[src/rtl/uart_tx_if.sv]
// -----------------------------------------------------------------------------
// uart_tx_if
// Byte handoff between fabric logic and the UART transmitter.
//
// Handshake: a byte transfers on a rising clk edge where tx_valid and
// tx_ready are both high. The master holds tx_valid and tx_data stable until
// that edge. tx_ready does not depend on tx_valid, and the slave samples
// tx_data only at the transfer edge.
//
// Signals:
//   tx_valid  master -> slave  byte on tx_data is offered
//   tx_data   master -> slave  byte to transmit (8 bits)
//   tx_ready  slave -> master  slave accepts a byte on this edge
// -----------------------------------------------------------------------------
interface uart_tx_if;
    logic       tx_valid;
    logic [7:0] tx_data;
    logic       tx_ready;

    modport master (
        output tx_valid,
        output tx_data,
        input  tx_ready
    );

    modport slave (
        input  tx_valid,
        input  tx_data,
        output tx_ready
    );
endinterface

[src/rtl/uart_transmitter.sv]
// -----------------------------------------------------------------------------
// uart_transmitter
// Serialises one byte at a time onto a UART line: 8N1, LSB first, idle high,
// fixed CLKS_PER_BIT clocks per bit. Holds a single byte; no FIFO.
//
// Optional feature: define UART_TX_PARITY_EN to insert a parity bit between
// data bit 7 and the stop bit (even when PARITY_ODD = 0, odd when 1).
//
// Parameters:
//   CLKS_PER_BIT  clk cycles per serial bit, must be >= 2
//   PARITY_ODD    parity sense when UART_TX_PARITY_EN is defined
//
// Ports:
//   clk        system clock, rising edge
//   rst_n      asynchronous active-low reset
//   bus        uart_tx_if slave: tx_valid / tx_data in, tx_ready out
//   tx_out     serial line, idle high
//   tx_busy    high while a frame is being shifted out
//   tx_done    one-cycle pulse on the first idle cycle after a frame
//   dbg_state  current FSM state encoding, for observation only
//
// All outputs are registered: the comb process computes the next state and
// the next output values from it, and the register process stores both.
// -----------------------------------------------------------------------------
module uart_transmitter #(
    parameter int CLKS_PER_BIT = 127,
    parameter int PARITY_ODD   = 0
) (
    input  logic       clk,
    input  logic       rst_n,
    uart_tx_if.slave   bus,
    output logic       tx_out,
    output logic       tx_busy,
    output logic       tx_done,
    output logic [2:0] dbg_state
);

    // Guarded so an illegal CLKS_PER_BIT reaches the $error below instead of
    // failing on a zero-width counter first.
    localparam int CNT_W = (CLKS_PER_BIT < 2) ? 1 : $clog2(CLKS_PER_BIT);
    localparam logic [CNT_W-1:0] CNT_LAST = CNT_W'(CLKS_PER_BIT - 1);

    if (CLKS_PER_BIT < 2) begin : g_bad_clks_per_bit
        $error("uart_transmitter: CLKS_PER_BIT must be >= 2");
    end

    if ((PARITY_ODD != 0) && (PARITY_ODD != 1)) begin : g_bad_parity_odd
        $error("uart_transmitter: PARITY_ODD must be 0 or 1");
    end

    typedef enum logic [2:0] {
        IDLE    = 3'd0,
        START_B = 3'd1,
        DATA    = 3'd2,
        STOP    = 3'd3
`ifdef UART_TX_PARITY_EN
        ,
        PARITY  = 3'd4
`endif
    } state_t;

    state_t           state_q, state_nxt;
    logic [CNT_W-1:0] cnt_q, cnt_nxt;
    logic [2:0]       idx_q, idx_nxt;
    logic [7:0]       data_q, data_nxt;
    logic             tx_ready_q;
    logic             out_nxt;
    logic             done_nxt;
    logic             bit_last;

    // High on the final clock of the current serial bit.
    assign bit_last = (cnt_q == CNT_LAST);

`ifdef UART_TX_PARITY_EN
    logic parity_bit;
    // XOR of the data gives the even-parity bit; odd parity inverts it.
    assign parity_bit = (^data_q) ^ (PARITY_ODD != 0);
`endif

    always_comb begin
        state_nxt = state_q;
        cnt_nxt   = cnt_q;
        idx_nxt   = idx_q;
        data_nxt  = data_q;
        done_nxt  = 1'b0;
        out_nxt   = 1'b1;

        case (state_q)
            IDLE: begin
                cnt_nxt = '0;
                idx_nxt = '0;
                if (bus.tx_valid && tx_ready_q) begin
                    data_nxt  = bus.tx_data;
                    state_nxt = START_B;
                end
            end
            START_B: begin
                if (bit_last) begin
                    cnt_nxt   = '0;
                    idx_nxt   = '0;
                    state_nxt = DATA;
                end else begin
                    cnt_nxt = cnt_q + CNT_W'(1);
                end
            end
            DATA: begin
                if (bit_last) begin
                    cnt_nxt = '0;
                    if (idx_q == 3'd7) begin
`ifdef UART_TX_PARITY_EN
                        state_nxt = PARITY;
`else
                        state_nxt = STOP;
`endif
                    end else begin
                        idx_nxt = idx_q + 3'd1;
                    end
                end else begin
                    cnt_nxt = cnt_q + CNT_W'(1);
                end
            end
`ifdef UART_TX_PARITY_EN
            PARITY: begin
                if (bit_last) begin
                    cnt_nxt   = '0;
                    state_nxt = STOP;
                end else begin
                    cnt_nxt = cnt_q + CNT_W'(1);
                end
            end
`endif
            STOP: begin
                if (bit_last) begin
                    cnt_nxt   = '0;
                    state_nxt = IDLE;
                    done_nxt  = 1'b1;
                end else begin
                    cnt_nxt = cnt_q + CNT_W'(1);
                end
            end
            default: begin
                state_nxt = IDLE;
                cnt_nxt   = '0;
                idx_nxt   = '0;
            end
        endcase

        // Line level for the cycle after this edge, derived from where the
        // FSM is going so the registered tx_out lines up with the state.
        case (state_nxt)
            START_B: out_nxt = 1'b0;
            DATA:    out_nxt = data_nxt[idx_nxt];
`ifdef UART_TX_PARITY_EN
            PARITY:  out_nxt = parity_bit;
`endif
            default: out_nxt = 1'b1;
        endcase
    end

    always_ff @(posedge clk or negedge rst_n) begin
        if (!rst_n) begin
            state_q    <= IDLE;
            cnt_q      <= '0;
            idx_q      <= '0;
            data_q     <= '0;
            tx_out     <= 1'b1;
            tx_ready_q <= 1'b1;
            tx_busy    <= 1'b0;
            tx_done    <= 1'b0;
        end else begin
            state_q    <= state_nxt;
            cnt_q      <= cnt_nxt;
            idx_q      <= idx_nxt;
            data_q     <= data_nxt;
            tx_out     <= out_nxt;
            tx_ready_q <= (state_nxt == IDLE);
            tx_busy    <= (state_nxt != IDLE);
            tx_done    <= done_nxt;
        end
    end

    assign bus.tx_ready = tx_ready_q;
    assign dbg_state    = state_q;

endmodule

[src/flat_wrapper.sv]
// flat-port wrapper written by rule: the top's interface ports become plain ports
module uart_transmitter_flat 
#(
    parameter int CLKS_PER_BIT = 127,
    parameter int PARITY_ODD   = 0
)
  (clk, rst_n, tx_out, tx_busy, tx_done, dbg_state, bus_tx_valid, bus_tx_data, bus_tx_ready);
  uart_tx_if bus_i ();
  input  logic clk;
  input  logic rst_n;
  output logic tx_out;
  output logic tx_busy;
  output logic tx_done;
  output logic [2:0] dbg_state;
  input wire logic [$bits(bus_i.tx_valid)-1:0] bus_tx_valid;
  input wire logic [$bits(bus_i.tx_data)-1:0] bus_tx_data;
  output wire logic [$bits(bus_i.tx_ready)-1:0] bus_tx_ready;
  assign bus_i.tx_valid = bus_tx_valid;
  assign bus_i.tx_data = bus_tx_data;
  assign bus_tx_ready = bus_i.tx_ready;
  uart_transmitter #(.CLKS_PER_BIT(CLKS_PER_BIT), .PARITY_ODD(PARITY_ODD)) u_core (.clk(clk), .rst_n(rst_n), .bus(bus_i), .tx_out(tx_out), .tx_busy(tx_busy), .tx_done(tx_done), .dbg_state(dbg_state));
endmodule
[config.mk]
export PLATFORM = asap7
export DESIGN_NAME = uart_transmitter_flat
export DESIGN_NICKNAME = d
export VERILOG_FILES = /design/src/rtl/uart_tx_if.sv /design/src/rtl/uart_transmitter.sv /design/src/flat_wrapper.sv
export SDC_FILE = /design/constraint.sdc
export NUM_CORES = 1
export LEC_CHECK = 0
export BUFFER_PORTS_ARGS = -buffer_cell BUFx2_ASAP7_75t_R
export CAP_MARGIN = 20
export CORE_ASPECT_RATIO = 1.4
export CORE_UTILIZATION = 62
export CORNER = TC
export DETAILED_ROUTE_END_ITERATION = 10
export PLACE_DENSITY = 0.85
export SETUP_SLACK_MARGIN = 30.0
export SYNTH_ARGS = -nofsm -noshare
export SYNTH_HDL_FRONTEND = slang
export SYNTH_SLANG_ARGS = --single-unit
[constraint.sdc]
# times in ps, capacitances in fF
create_clock -name clk -period 1030 [get_ports clk]
set_clock_uncertainty 15 [all_clocks]
set_input_delay 206 -clock clk [delete_from_list [all_inputs] [get_ports clk]]
set_output_delay 206 -clock clk [all_outputs]
set_load 1 [all_outputs]
# ---- Word level (Yosys, flattened, before mapping)
# Index checks and enable logic that the tools add are counted.
dict set report op_classes {
  add_sub_neg 2
  n_lt_le_gt_ge 1
  eq_ne 7
  muxes 19
  n_reduce_logical 5
}
# op n
set ops {}
lappend ops {{$mux 3} 8}
lappend ops {{$mux 8} 2}
lappend ops {{$mux 7} 2}
lappend ops {{$pmux 3 s4} 1}
lappend ops {{$eq 3x2->1 const B} 3}
lappend ops {{$pmux 3 s3} 1}
lappend ops {{$add 7x1->7 const B} 1}
lappend ops {{$eq 7x7->1 const B} 1}
lappend ops {{$eq 3x1->1 const B} 2}
lappend ops {{$logic_not 3->1} 2}
lappend ops {{$lt 3x4->1 const B} 1}
lappend ops {{$add 3x1->3 const B} 1}
lappend ops {{$bmux 1 s3} 1}
lappend ops {{$eq 3x3->1 const B} 1}
lappend ops {{$mux 1} 3}
lappend ops {{$reduce_bool 3->1} 1}
lappend ops {{$reduce_or 3->1} 1}
lappend ops {{$pmux 1 s2} 1}
lappend ops {{$logic_and 1x1->1} 1}
dict set report word_totals {
  regBits 25
  inputBits 11
  output_inout_bits 7
}

# ---- Longest topological paths before layout
# Gate-level depths: netlist of run 1.
dict set report logic_depth {
  word_depth 7
  mapped_depth 9
  depth_no_buf 8
}

# ---- Least setup slack after synthesis of run 1
# Ideal clock, no wire load.
dict set report synth_timing {
  path_kind {input-to-reg}
  from {input bus_tx_valid}
  to {register u_core.tx_out}
  setup_ps 8.4
  t_arrival_ps 380.7
  setup_slack_ps 625.9
  stages 7
  n_path_buf 0
  path_cell_list {INVx1 > OR4x1 > OA21x2 > OA21x2 > OR4x2 > AND4x1 > AO21x2}
}
dict set report synth_via {
  elab_chain_len 6
}
# element line
set synth_lines {}
lappend synth_lines {{start: declaration} flat_wrapper.sv:15} ;# input wire logic [$bits(bus_i.tx_valid)-1:0] bus_tx_valid;
lappend synth_lines {{$logic_and 1x1->1} uart_transmitter.sv:92} ;# if (bus.tx_valid && tx_ready_q) begin
lappend synth_lines {{$mux 8} uart_transmitter.sv:92}
lappend synth_lines {{$mux 8} uart_transmitter.sv:88} ;# case (state_q)
lappend synth_lines {{named net u_core.data_nxt[0]} uart_transmitter.sv:65} ;# logic [7:0] data_q, data_nxt;
lappend synth_lines {{$bmux 1 s3} uart_transmitter.sv:152} ;# DATA: out_nxt = data_nxt[idx_nxt];
lappend synth_lines {{$mux 1 (not written as such)} uart_transmitter.sv:152}
lappend synth_lines {{$pmux 1 s2} uart_transmitter.sv:150} ;# case (state_nxt)
lappend synth_lines {{named net u_core.out_nxt} uart_transmitter.sv:67} ;# logic out_nxt;
lappend synth_lines {{end signal: assignment} uart_transmitter.sv:175} ;# tx_out <= out_nxt;
lappend synth_lines {{end: declaration} uart_transmitter.sv:32} ;# output logic tx_out,
# The timed path passes the listed nets, and every way through them passes these cells. The select of a mux whose other input is x is not followed.

# ---- Worst setup path after layout of run 1
dict set report layout_timing {
  from {register u_core.state_q[0] (netlist: u_core.dbg_state[0])}
  to {output dbg_state[0]}
}
# element line
set layout_lines {}
lappend layout_lines {{start: declaration} uart_transmitter.sv:62} ;# state_t state_q, state_nxt;
lappend layout_lines {{start signal: assignment} uart_transmitter.sv:171} ;# state_q <= state_nxt;
lappend layout_lines {{end: declaration} flat_wrapper.sv:14} ;# output logic [2:0] dbg_state;
# No word-level cell between the ends.

==> impl_metrics.sql, run 1 <==
INSERT INTO impl_metrics (metric_group, metric, value, unit) VALUES
('final_layout', 'antenna-diode-count', '0', ''),
('critical_path', 'timing.critical_path.max_delay_family', 'flip-flops', ''),
('clock_tree', 'htree_levels', '1', ''),
('worst_hold_path', 'hold_path_origin', 'u_core.data_q[0]$_DFF_PN0_', ''),
('pwr', 'total_power', '0.0000863', 'W'),
('grt', 'grt_remaining_overflow', '0', ''),
('sta', 'minimum_setup_slack_in_the_final_design', '593', 'ps'),
('detailed_routing', 'vias', '1338', ''),
('detailed_routing', 'wl_per_cell', '1.54', 'µm'),
('pwr', 'powerDensity', '3860', 'nW/µm²'),
('critical_path', 'crit_path_start', 'u_core.dbg_state[0]$_DFF_PN0_', ''),
('placed_design', 'placement.setup.worst_slack', '588', 'ps'),
('critical_path', 'critical-path-slowest-cell', 'DFFASRHQNx1', ''),
('clock_tree', 'cts_made_buffers', '3', ''),
('clock_tree', 'insertion_delay', '48', 'ps'),
('critical_path', 'timing.rr.start', 'u_core.cnt_q[3]$_DFF_PN0_', ''),
('critical_path', 'worst_ep_required_time', '809', 'ps'),
('placed_design', 'dp.final_hpwl', '266', 'µm'),
('critical_path', 'path_cells', 'INVx1, BUFx2', ''),
('sta', 'setup_viol', '0', ''),
('logic_synthesis', 'synth_seq_area_share', '47.2', '%'),
('clock_tree', 'postCtsSetupRepairBufs', '0', ''),
('sta', 'hold_viol', '0', ''),
('sta', 'highest_clock_rate', '2290', 'MHz'),
('sta', 'final.period_utilization', '42.4', '%'),
('floorplanning', 'std_cell_rows', '24', ''),
('worst_hold_path', 'holdCritPathClass', 'reg -> reg', ''),
('grt', 'grt_first_pass_wirelength', '577', 'µm'),
('clock_tree', 'cts_num_sinks', '24', ''),
('critical_path', 'reg2reg_slack', '654', 'ps'),
('logic_synthesis', 'synth_comb_area_leader', 'simple AND/OR/NAND/NOR gates', ''),
('sta', 'maxSlewHeadroom', '67.2', '%'),
('clock_tree', 'clock_tree.buffer_depth', '2', ''),
('floorplanning', 'die_h', '8.59', 'µm'),
('clock_tree', 'tritoncts', 'built', ''),
('clock_tree', 'worst_setup_hold_path_clk_slew', '37', 'ps'),
('critical_path', 'path_max_fanout', '9', ''),
('critical_path', 'timing.reg2reg.worst_path_depth', '8', ''),
('logic_synthesis', 'synth_adder_area_share', '0', '%'),
('sta', 'max_slew_vio_count', '0', ''),
('critical_path', 'endpoint_kind', 'primary output', ''),
('logic_synthesis', 'synth_area', '19.3', 'µm²'),
('pwr', 'reported_leakage_power', '14.7', 'nW'),
('critical_path', 'crit_arrival', '216', 'ps'),
('logic_synthesis', 'synth-compound-area-share', '15.1', '%'),
('detailed_routing', 'drt_iter0_drc', '30', ''),
('detailed_routing', 'detail_route.vias_per_cell', '6.05', ''),
('final_layout', 'num-nets-final', '186', ''),
('logic_synthesis', 'async_reset_ff_share', '100', '%'),
('placed_design', 'gp_routability_congestion', '0.535', ''),
('final_layout', 'synthesis_to_layout_area_growth', '16.0', '%'),
('logic_synthesis', 'post_synth_inst_count', '139', ''),
('logic_synthesis', 'synth_warnings', '1', ''),
('critical_path', 'max_stage_delay', '97', 'ps'),
('sta', 'period_needed', '437', 'ps'),
('logic_synthesis', 'synth_simple_gate_area_share', '25.3', '%'),
('critical_path', 'crit_path_start_kind', 'flop', ''),
('logic_synthesis', 'yosys_register_bits', '24', ''),
('placed_design', 'buffer_ports.inserted', '16', ''),
('floorplanning', 'initial_core_util', '64.0', '%'),
('run_status', 'run_status', 'finished clean', ''),
('logic_synthesis', 'synth_xor_xnor_area_share', '2.50', '%'),
('sta', 'finalHoldWorstSlack', '54.7', 'ps'),
('pwr', 'irDropWorstVdd', '1330', 'µV'),
('detailed_routing', 'ant_nets', '0', ''),
('floorplanning', 'die_area', '57.7', 'µm²'),
('grt', 'globalRouteTotalUtil', '7.84', '%'),
('critical_path', 'critical_path_class', 'reg -> out', ''),
('clock_tree', 'hold_buffers', '0', ''),
('floorplanning', 'core', '30.1', 'µm²'),
('logic_synthesis', 'synth_flop_cell', 'DFFASRHQNx1', '');
==> Yosys cell counts (2+ instances only) <==
| cell | number | area (µm²) |
|---|---|---|
| AOI21x1 | 2 | 0.233 |
| OR4x1 | 13 | 1.33 |
| AND2x2 | 4 | 0.350 |
| AO21x1 | 2 | 0.175 |
| OA21x2 | 16 | 1.63 |
| NAND2x1 | 8 | 0.700 |
| INVx1 | 22 | 0.962 |
| OR3x1 | 4 | 0.350 |
| XNOR2x2 | 2 | 0.321 |
| OAI21x1 | 3 | 0.350 |
| AND3x1 | 11 | 0.962 |
| BUFx3 | 3 | 0.262 |
| DFFASRHQNx1 | 24 | 9.10 |
| BUFx2 | 4 | 0.292 |
| NOR2x1 | 3 | 0.262 |
| AND4x1 | 2 | 0.204 |
==> worst register-to-register path, stage by stage, from the launching register on <==
cell and delay [ps]:
DFFASRHQNx1 84, OR4x1 45, OR4x1 62, OA21x2 33, AO221x2 44, INVx4 12, OR4x1 16, AND4x1 30
AO21x2 21
==> layout by cell type, fill, tap and decap left out, types with 2 or more instances in the layout <==
master	n
AND2x2	4
AND3x1	11
AND4x1	2
AO21x1	2
AOI21x1	2
BUFx2	19
DFFASRHQNx1	24
INVx1	22
NAND2x1	8
NOR2x1	3
OA21x2	16
OAI21x1	3
OR3x1	4
OR4x1	13
TIEHIx1	24
XNOR2x2	2
==> how the worst max path moves through the flow <==
stage | endpoint | slack, ps
2_1_floorplan | u_core.tx_out$_DFF_PN1_ | 626
3_3_place_gp | u_core.tx_out$_DFF_PN1_ | 590
3_5_place_dp | u_core.tx_out$_DFF_PN1_ | 588
4_1_cts | dbg_state[0] | 592
5_1_grt | dbg_state[0] | 583
6_report | dbg_state[0] | 593
==> state kept, by name, summed over array words and instances (netlist names) <==
| name | cells |
|---|---|
| u_core.bus.tx_ready | 1 |
| u_core.cnt_q | 7 |
| u_core.data_q | 8 |
| u_core.dbg_state | 2 |
| u_core.idx_q | 3 |
| u_core.tx_busy | 1 |
| u_core.tx_done | 1 |
| u_core.tx_out | 1 |
==> cells by family after synthesis <==
family,after synthesis
AOI/OAI and AO/OA,27
xor gates and xnor gates,3
buffers and inverters,32
DFF,24
other,2
and+or+nand+nor,51
==> final cells by class <==
type | count | area, µm²
clock buffers | 3 | 0.219
multi-input cells | 81 | 8.27
inverters | 24 | 1.11
flip-flops and latches | 24 | 9.10
fillers | 174 | 7.74
tie cells | 25 | 1.09
repair buffers | 16 | 1.17
well taps | 48 | 1.40
==> power by group <==
group          internal, W  switching [W]  total (W)  leakage [nW]
clock           0.00000306     0.00000760  0.0000107         0.205
sequential       0.0000358     0.00000839  0.0000442          3.96
combinational    0.0000175      0.0000140  0.0000315          10.5
total            0.0000563      0.0000300  0.0000863          14.7
==> metal layers <==
layer	vias to the layer above	routed length, µm	track usage [%]
M7	-	0	0
M5	0	15	3.41
M4	14	28	2.28
M6	0	0	0
M1	510	-	-
M2	733	100	14.9
M3	81	195	17.2
==> stage by stage <==
stage | std cells | area (µm²) | util, %
final | 221 | 22.4 | 74.3
after global routing | 221 | 22.4 | 74.3
after CTS | 221 | 22.4 | 74.3
after detailed placement | 218 | 22.1 | 73.5
after global placement | 218 | 22.1 | 73.5
after floorplan | 162 | 20.3 | -
No activity file was read; power rests on OpenSTA's default activity.
==> run 2: changes to the inputs <==
CORE_UTILIZATION = 57   (was 62)
PLACE_DENSITY = 0.79   (was 0.85)
clock period = 410 ps   (was 1030 ps; I/O delays follow)
==> impl_metrics.sql, run 2 (synthesis gave the netlist of run 1 again) <==
INSERT INTO impl_metrics (metric_group, metric, value, unit) VALUES
('pwr', 'powerDensity', '9650', 'nW/µm²'),
('sta', 'maxSlewHeadroom', '65.3', '%'),
('placed_design', 'dp.final_hpwl', '264', 'µm'),
('run_status', 'run_status', 'finished clean', ''),
('final_layout', 'synthesis_to_layout_area_growth', '17.3', '%'),
('critical_path', 'critPathBufInv', '1', ''),
('pwr', 'netSwitchingPower', '0.0000756', 'W'),
('critical_path', 'reg2reg_slack', '35', 'ps'),
('sta', 'setup_tns', '0', 'ps'),
('final_layout', 'mostFrequentLayoutCells', 'DFFASRHQNx1 (24), TIEHIx1 (24), INVx1 (22)', ''),
('critical_path', 'critical_path_class', 'reg -> reg', ''),
('detailed_routing', 'detail_route.vias_per_cell', '6.02', ''),
('final_layout', 'multi_input_comb_area', '8.27', 'µm²'),
('final_layout', 'largest_register_ffs', '8', ''),
('pwr', 'comb_power_share', '37.6', '%'),
('detailed_routing', 'wl_m2', '103', 'µm'),
('clock_tree', 'postCtsSetupRepairBufs', '0', ''),
('pwr', 'power.share.sequential', '49.8', '%'),
('detailed_routing', 'wl', '348', 'µm'),
('placed_design', 'gp_routability_congestion', '0.514', ''),
('detailed_routing', 'wl_m3', '202', 'µm'),
('final_layout', 'num-nets-final', '188', ''),
('sta', 'final.period_utilization', '91.4', '%'),
('clock_tree', 'clock_tree.buffer_depth', '2', ''),
('sta', 'rsz0062_at_grt', 'no', ''),
('floorplanning', 'std_cell_rows', '25', ''),
('critical_path', 'path_max_fanout', '8', ''),
('detailed_routing', 'drt_iter0_drc', '7', ''),
('floorplanning', 'die_h', '8.88', 'µm'),
('grt', 'grt_max_degree', '25', ''),
('detailed_routing', 'amount_of_wire_on_m4_after_detailed_routing', '25', 'µm'),
('critical_path', 'crit_path_start_kind', 'flop', ''),
('grt', 'first_global_vias', '1308', ''),
('critical_path', 'worstReg2RegEnd', 'u_core.tx_out$_DFF_PN1_', ''),
('final_layout', 'layout.area.seq', '9.10', 'µm²'),
('flow_run', 'cap_viol_max_count', '0', ''),
('final_layout', 'biggestRegsByFlops', 'u_core.data_q x8, u_core.cnt_q x7, u_core.idx_q x3', ''),
('floorplanning', 'die_area', '61.4', 'µm²'),
('pwr', 'total_power', '0.000218', 'W'),
('pwr', 'irDropWorstVdd', '3220', 'µV'),
('critical_path', 'max_stage_delay', '85', 'ps'),
('detailed_routing', 'drt_first_pass_iters', '2', ''),
('critical_path', 'path_cells', 'OR4x1, OR4x1, OA21x2, AO221x2, INVx4, OR4x1, AND4x1, AO21x2', ''),
('clock_tree', 'cts_made_buffers', '3', ''),
('final_layout', 'filler_cell_count', '186', ''),
('sta', 'tightest_slew', '111', 'ps'),
('floorplanning', 'initial_core_util', '58.7', '%'),
('clock_tree', 'htree_levels', '1', ''),
('final_layout', 'top_register', 'u_core.data_q', ''),
('sta', 'highest_clock_rate', '2670', 'MHz'),
('sta', 'hold_viol', '0', ''),
('floorplanning', 'die_w', '6.91', 'µm'),
('sta', 'period_needed', '375', 'ps'),
('critical_path', 'worst_ep_required_time', '429', 'ps'),
('sta', 'max_slew_vio_count', '0', ''),
('floorplanning', 'top_level_ports', '18', ''),
('detailed_routing', 'wl_per_cell', '1.55', 'µm'),
('clock_tree', 'clockRootBuffer', 'BUFx2', ''),
('pwr', 'reported_leakage_power', '15.1', 'nW'),
('clock_tree', 'tritoncts', 'built', ''),
('clock_tree', 'worst_setup_hold_path_clk_slew', '39', 'ps'),
('critical_path', 'critical-path-slowest-cell', 'DFFASRHQNx1', ''),
('critical_path', 'timing.critical_path.max_delay_family', 'simple AND/OR/NAND/NOR gates', ''),
('critical_path', 'timing.reg2reg.worst_path_depth', '8', ''),
('clock_tree', 'cts_resizes', '0', ''),
('placed_design', 'buffer_ports.inserted', '16', ''),
('worst_hold_path', 'holdCritPathClass', 'in -> async', ''),
('clock_tree', 'hold_buffers', '0', ''),
('grt', 'globalRouteTotalUtil', '7.16', '%'),
('critical_path', 'endpoint_kind', 'flop', ''),
('grt', 'grt_remaining_overflow', '0', ''),
('sta', 'setup_viol', '0', ''),
('detailed_routing', 'ant_nets', '0', ''),
('detailed_routing', 'drt_drc_violations_left', '0', ''),
('clock_tree', 'insertion_delay', '49', 'ps'),
('clock_tree', 'cts_num_sinks', '24', ''),
('pwr', 'p_int', '0.000142', 'W'),
('grt', 'grt_first_pass_wirelength', '567', 'µm'),
('final_layout', 'fraction_of_layout_instances_using_a_drive_strength_above_1', '30.9', '%'),
('floorplanning', 'core', '32.8', 'µm²'),
('critical_path', 'critPathMostFrequentCell', 'OR4x1', ''),
('sta', 'finalHoldWorstSlack', '27.0', 'ps'),
('final_layout', 'antenna-diode-count', '0', ''),
('critical_path', 'crit_arrival', '393', 'ps'),
('pwr', 'power.share.clock', '12.6', '%'),
('detailed_routing', 'vias', '1355', ''),
('critical_path', 'timing.rr.start', 'u_core.cnt_q[4]$_DFF_PN0_', ''),
('pwr', 'switching_share', '34.7', '%');
-- run 2: changes by cell type in the layout (fill, tap and decap cells not counted) --
cell,before,now
BUFx3,0,2
-- run 2: worst reg2reg max path, delay by kind of cell, from the launching register on --
family / cells / stage delay [ps]
compound gates: 3 / 97
simple gates: 4 / 152
flops: 1 / 85
buf+inv: 1 / 11
-- run 2: through the flow --
step	setup slack (ps)	util, %	std cells	cell area [µm²]
after global routing	30.8	68.8	225	22.6
after CTS	37.2	68.8	225	22.6
after floorplan	61.1	-	162	20.3
final	35.2	68.8	225	22.6
after global placement	50.6	68.2	222	22.4
after detailed placement	45.8	68.2	222	22.4
-- run 2: final cells by class --
type,count,area share (%)
Timing Repair Buffer,18,5.94
Sequential cell,24,40.3
Tie cell,25,4.84
Multi-Input combinational cell,81,36.6
Inverter,24,4.91
Tap cell,50,6.46
Clock buffer,3,0.968
-- run 2: worst max path at each step --
stage,startpoint,end,slack [ps],depth (start not counted)
finish,u_core.cnt_q[4]$_DFF_PN0_,u_core.tx_out$_DFF_PN1_,35,8
global placement,u_core.cnt_q[4]$_DFF_PN0_,u_core.tx_out$_DFF_PN1_,51,8
global route,u_core.cnt_q[4]$_DFF_PN0_,u_core.tx_out$_DFF_PN1_,31,8
detailed placement,u_core.cnt_q[4]$_DFF_PN0_,u_core.tx_out$_DFF_PN1_,46,8
floorplan,u_core.cnt_q[4]$_DFF_PN0_,u_core.tx_out$_DFF_PN1_,61,9
CTS,u_core.cnt_q[4]$_DFF_PN0_,u_core.tx_out$_DFF_PN1_,37,8
-- run 2: power by group through the flow --
stage	Sequential, W	Clock, W	Combinational [W]
2_1_floorplan	0.000107	0	0.0000730
3_3_place_gp	0.000110	0	0.0000801
3_5_place_dp	0.000111	0	0.0000810
4_1_cts	0.000109	0.0000276	0.0000816
5_1_grt	0.000110	0.0000290	0.0000860
6_report	0.000109	0.0000275	0.0000819
-- run 2: routing by layer --
| metal | share of wire (%) | vias to the layer above | GRT usage (%) |
|---|---|---|---|
| M1 | - | 514 | - |
| M6 | 0 | 0 | 0 |
| M2 | 30 | 747 | 12.7 |
| M3 | 58 | 77 | 17.1 |
| M7 | 0 | - | 0 |
| M4 | 7.2 | 17 | 1.60 |
| M5 | 4.6 | 0 | 2.97 |
==> run 3: changes to the inputs <==
CORE_UTILIZATION = 62   (was 57)
PLACE_DENSITY = 0.85   (was 0.79)
clock period = 480 ps   (was 410 ps; I/O delays follow)
==> impl_metrics.sql, run 3 (synthesis gave the netlist of run 1 again) <==
INSERT INTO impl_metrics (metric_group, metric, value, unit) VALUES
('detailed_routing', 'wl', '319', 'µm'),
('detailed_routing', 'drt_iter0_drc', '32', ''),
('clock_tree', 'hold_buffers', '0', ''),
('placed_design', 'buffer_ports.inserted', '16', ''),
('sta', 'maxSlewHeadroom', '67.7', '%'),
('sta', 'period_needed', '376', 'ps'),
('clock_tree', 'htree_levels', '1', ''),
('final_layout', 'largest_register_ffs', '8', ''),
('floorplanning', 'initial_core_util', '64.0', '%'),
('clock_tree', 'cts_resizes', '0', ''),
('floorplanning', 'core', '30.1', 'µm²'),
('sta', 'tightest_slew', '103', 'ps'),
('critical_path', 'timing.reg2reg.worst_path_depth', '8', ''),
('pwr', 'powerDensity', '8560', 'nW/µm²'),
('floorplanning', 'std_cell_rows', '24', ''),
('floorplanning', 'die_h', '8.59', 'µm'),
('final_layout', 'synthesis_to_layout_area_growth', '17.0', '%'),
('clock_tree', 'postCtsSetupRepairBufs', '0', ''),
('run_status', 'run_status', 'finished clean', ''),
('sta', 'rsz0062_at_grt', 'no', ''),
('grt', 'grt_first_pass_wirelength', '545', 'µm'),
('critical_path', 'path_max_fanout', '8', ''),
('clock_tree', 'cts_num_sinks', '24', ''),
('clock_tree', 'worst_setup_hold_path_clk_slew', '39', 'ps'),
('clock_tree', 'clock_tree.buffer_depth', '2', ''),
('detailed_routing', 'drt_drc_violations_left', '0', ''),
('grt', 'first_global_vias', '1232', ''),
('clock_tree', 'clockRootBuffer', 'BUFx2', ''),
('critical_path', 'worstReg2RegEnd', 'u_core.tx_out$_DFF_PN1_', ''),
('sta', 'setup_tns', '0', 'ps'),
('pwr', 'irDropWorstVdd', '2900', 'µV'),
('final_layout', 'top_register', 'u_core.data_q', ''),
('flow_run', 'cap_viol_max_count', '0', ''),
('critical_path', 'endpoint_kind', 'flop', ''),
('critical_path', 'crit_path_start_kind', 'flop', ''),
('detailed_routing', 'wl_m3', '176', 'µm'),
('sta', 'setup_viol', '0', ''),
('pwr', 'reported_leakage_power', '14.9', 'nW'),
('sta', 'highest_clock_rate', '2660', 'MHz'),
('final_layout', 'fraction_of_layout_instances_using_a_drive_strength_above_1', '30.5', '%'),
('detailed_routing', 'wl_m2', '102', 'µm'),
('placed_design', 'gp_routability_congestion', '0.519', ''),
('floorplanning', 'top_level_ports', '18', ''),
('placed_design', 'dp.final_hpwl', '258', 'µm'),
('floorplanning', 'die_w', '6.71', 'µm'),
('grt', 'globalRouteTotalUtil', '7.48', '%'),
('sta', 'final.period_utilization', '78.3', '%'),
('final_layout', 'multi_input_comb_area', '8.27', 'µm²'),
('critical_path', 'crit_arrival', '394', 'ps'),
('grt', 'grt_remaining_overflow', '0', ''),
('detailed_routing', 'ant_nets', '0', ''),
('detailed_routing', 'wl_per_cell', '1.44', 'µm'),
('clock_tree', 'cts_made_buffers', '3', ''),
('grt', 'grt_max_degree', '25', ''),
('final_layout', 'mostFrequentLayoutCells', 'DFFASRHQNx1 (24), TIEHIx1 (24), INVx1 (22)', ''),
('detailed_routing', 'vias', '1297', ''),
('critical_path', 'timing.rr.start', 'u_core.cnt_q[4]$_DFF_PN0_', ''),
('final_layout', 'layout.area.seq', '9.10', 'µm²'),
('final_layout', 'antenna-diode-count', '0', ''),
('detailed_routing', 'drt_first_pass_iters', '4', ''),
('floorplanning', 'die_area', '57.7', 'µm²'),
('critical_path', 'crit_path_start', 'u_core.cnt_q[4]$_DFF_PN0_', ''),
('final_layout', 'num-nets-final', '186', ''),
('detailed_routing', 'detail_route.vias_per_cell', '5.84', ''),
('clock_tree', 'tritoncts', 'built', ''),
('final_layout', 'finish.utilization', '74.9', '%'),
('sta', 'max_slew_vio_count', '0', ''),
('sta', 'hold_viol', '0', ''),
('clock_tree', 'insertion_delay', '49', 'ps'),
('critical_path', 'reg2reg_slack', '104', 'ps'),
('detailed_routing', 'amount_of_wire_on_m4_after_detailed_routing', '25', 'µm'),
('critical_path', 'worst_ep_required_time', '499', 'ps'),
('critical_path', 'critical_path_class', 'reg -> reg', ''),
('final_layout', 'filler_cell_count', '150', ''),
('worst_hold_path', 'holdCritPathClass', 'in -> async', ''),
('final_layout', 'biggestRegsByFlops', 'u_core.data_q x8, u_core.cnt_q x7, u_core.idx_q x3', '');
[run 3: layout make-up]
class / count / share of cell area [%]
sequential: 24 / 40.4
multi-input combinational: 81 / 36.7
tap: 48 / 6.21
timing repair buffer: 16 / 5.18
inverter: 24 / 4.92
tie: 25 / 4.85
clock buffer: 4 / 1.75
[run 3: critical path, stage by stage, from the launching register on]
cell	delay, ps
DFFASRHQNx1	85
OR4x1	44
OR4x1	61
OA21x2	33
AO221x2	43
INVx4	11
OR4x1	16
AND4x1	31
AO21x2	21
[run 3: routing by layer]
layer,track usage (%),up-vias,share of wire [%]
M7,0,-,0
M1,-,511,-
M5,3.27,0,4.7
M2,15.5,701,32
M4,2.28,14,7.8
M3,15.4,71,55
M6,0,0,0
[run 3: stage by stage]
| stage | total power [W] | hold WS (ps) | instances | setup slack (ps) | area [µm²] |
|---|---|---|---|---|---|
| 3_5_place_dp | 0.000163 | 56.6 | 218 | 116 | 22.1 |
| 5_1_grt | 0.000198 | 39.6 | 222 | 100 | 22.5 |
| 2_1_floorplan | 0.000153 | 54.3 | 162 | 131 | 20.3 |
| 3_3_place_gp | 0.000162 | 56.5 | 218 | 121 | 22.1 |
| 4_1_cts | 0.000192 | 40.7 | 222 | 109 | 22.5 |
| 6_report | 0.000193 | 40.1 | 222 | 104 | 22.5 |
[run 3: worst max path at each step]
stage	endpoint	slack, ps
after floorplan	u_core.tx_out$_DFF_PN1_	131
after global placement	u_core.tx_out$_DFF_PN1_	121
after detailed placement	u_core.tx_out$_DFF_PN1_	116
after CTS	u_core.tx_out$_DFF_PN1_	109
after global routing	u_core.tx_out$_DFF_PN1_	100
final	u_core.tx_out$_DFF_PN1_	104
[run 3: where the power goes]
group	switching, W	internal, W
clock	0.0000171	0.0000135
sequential	0.0000179	0.0000767
combinational	0.0000300	0.0000375
total	0.0000650	0.000128
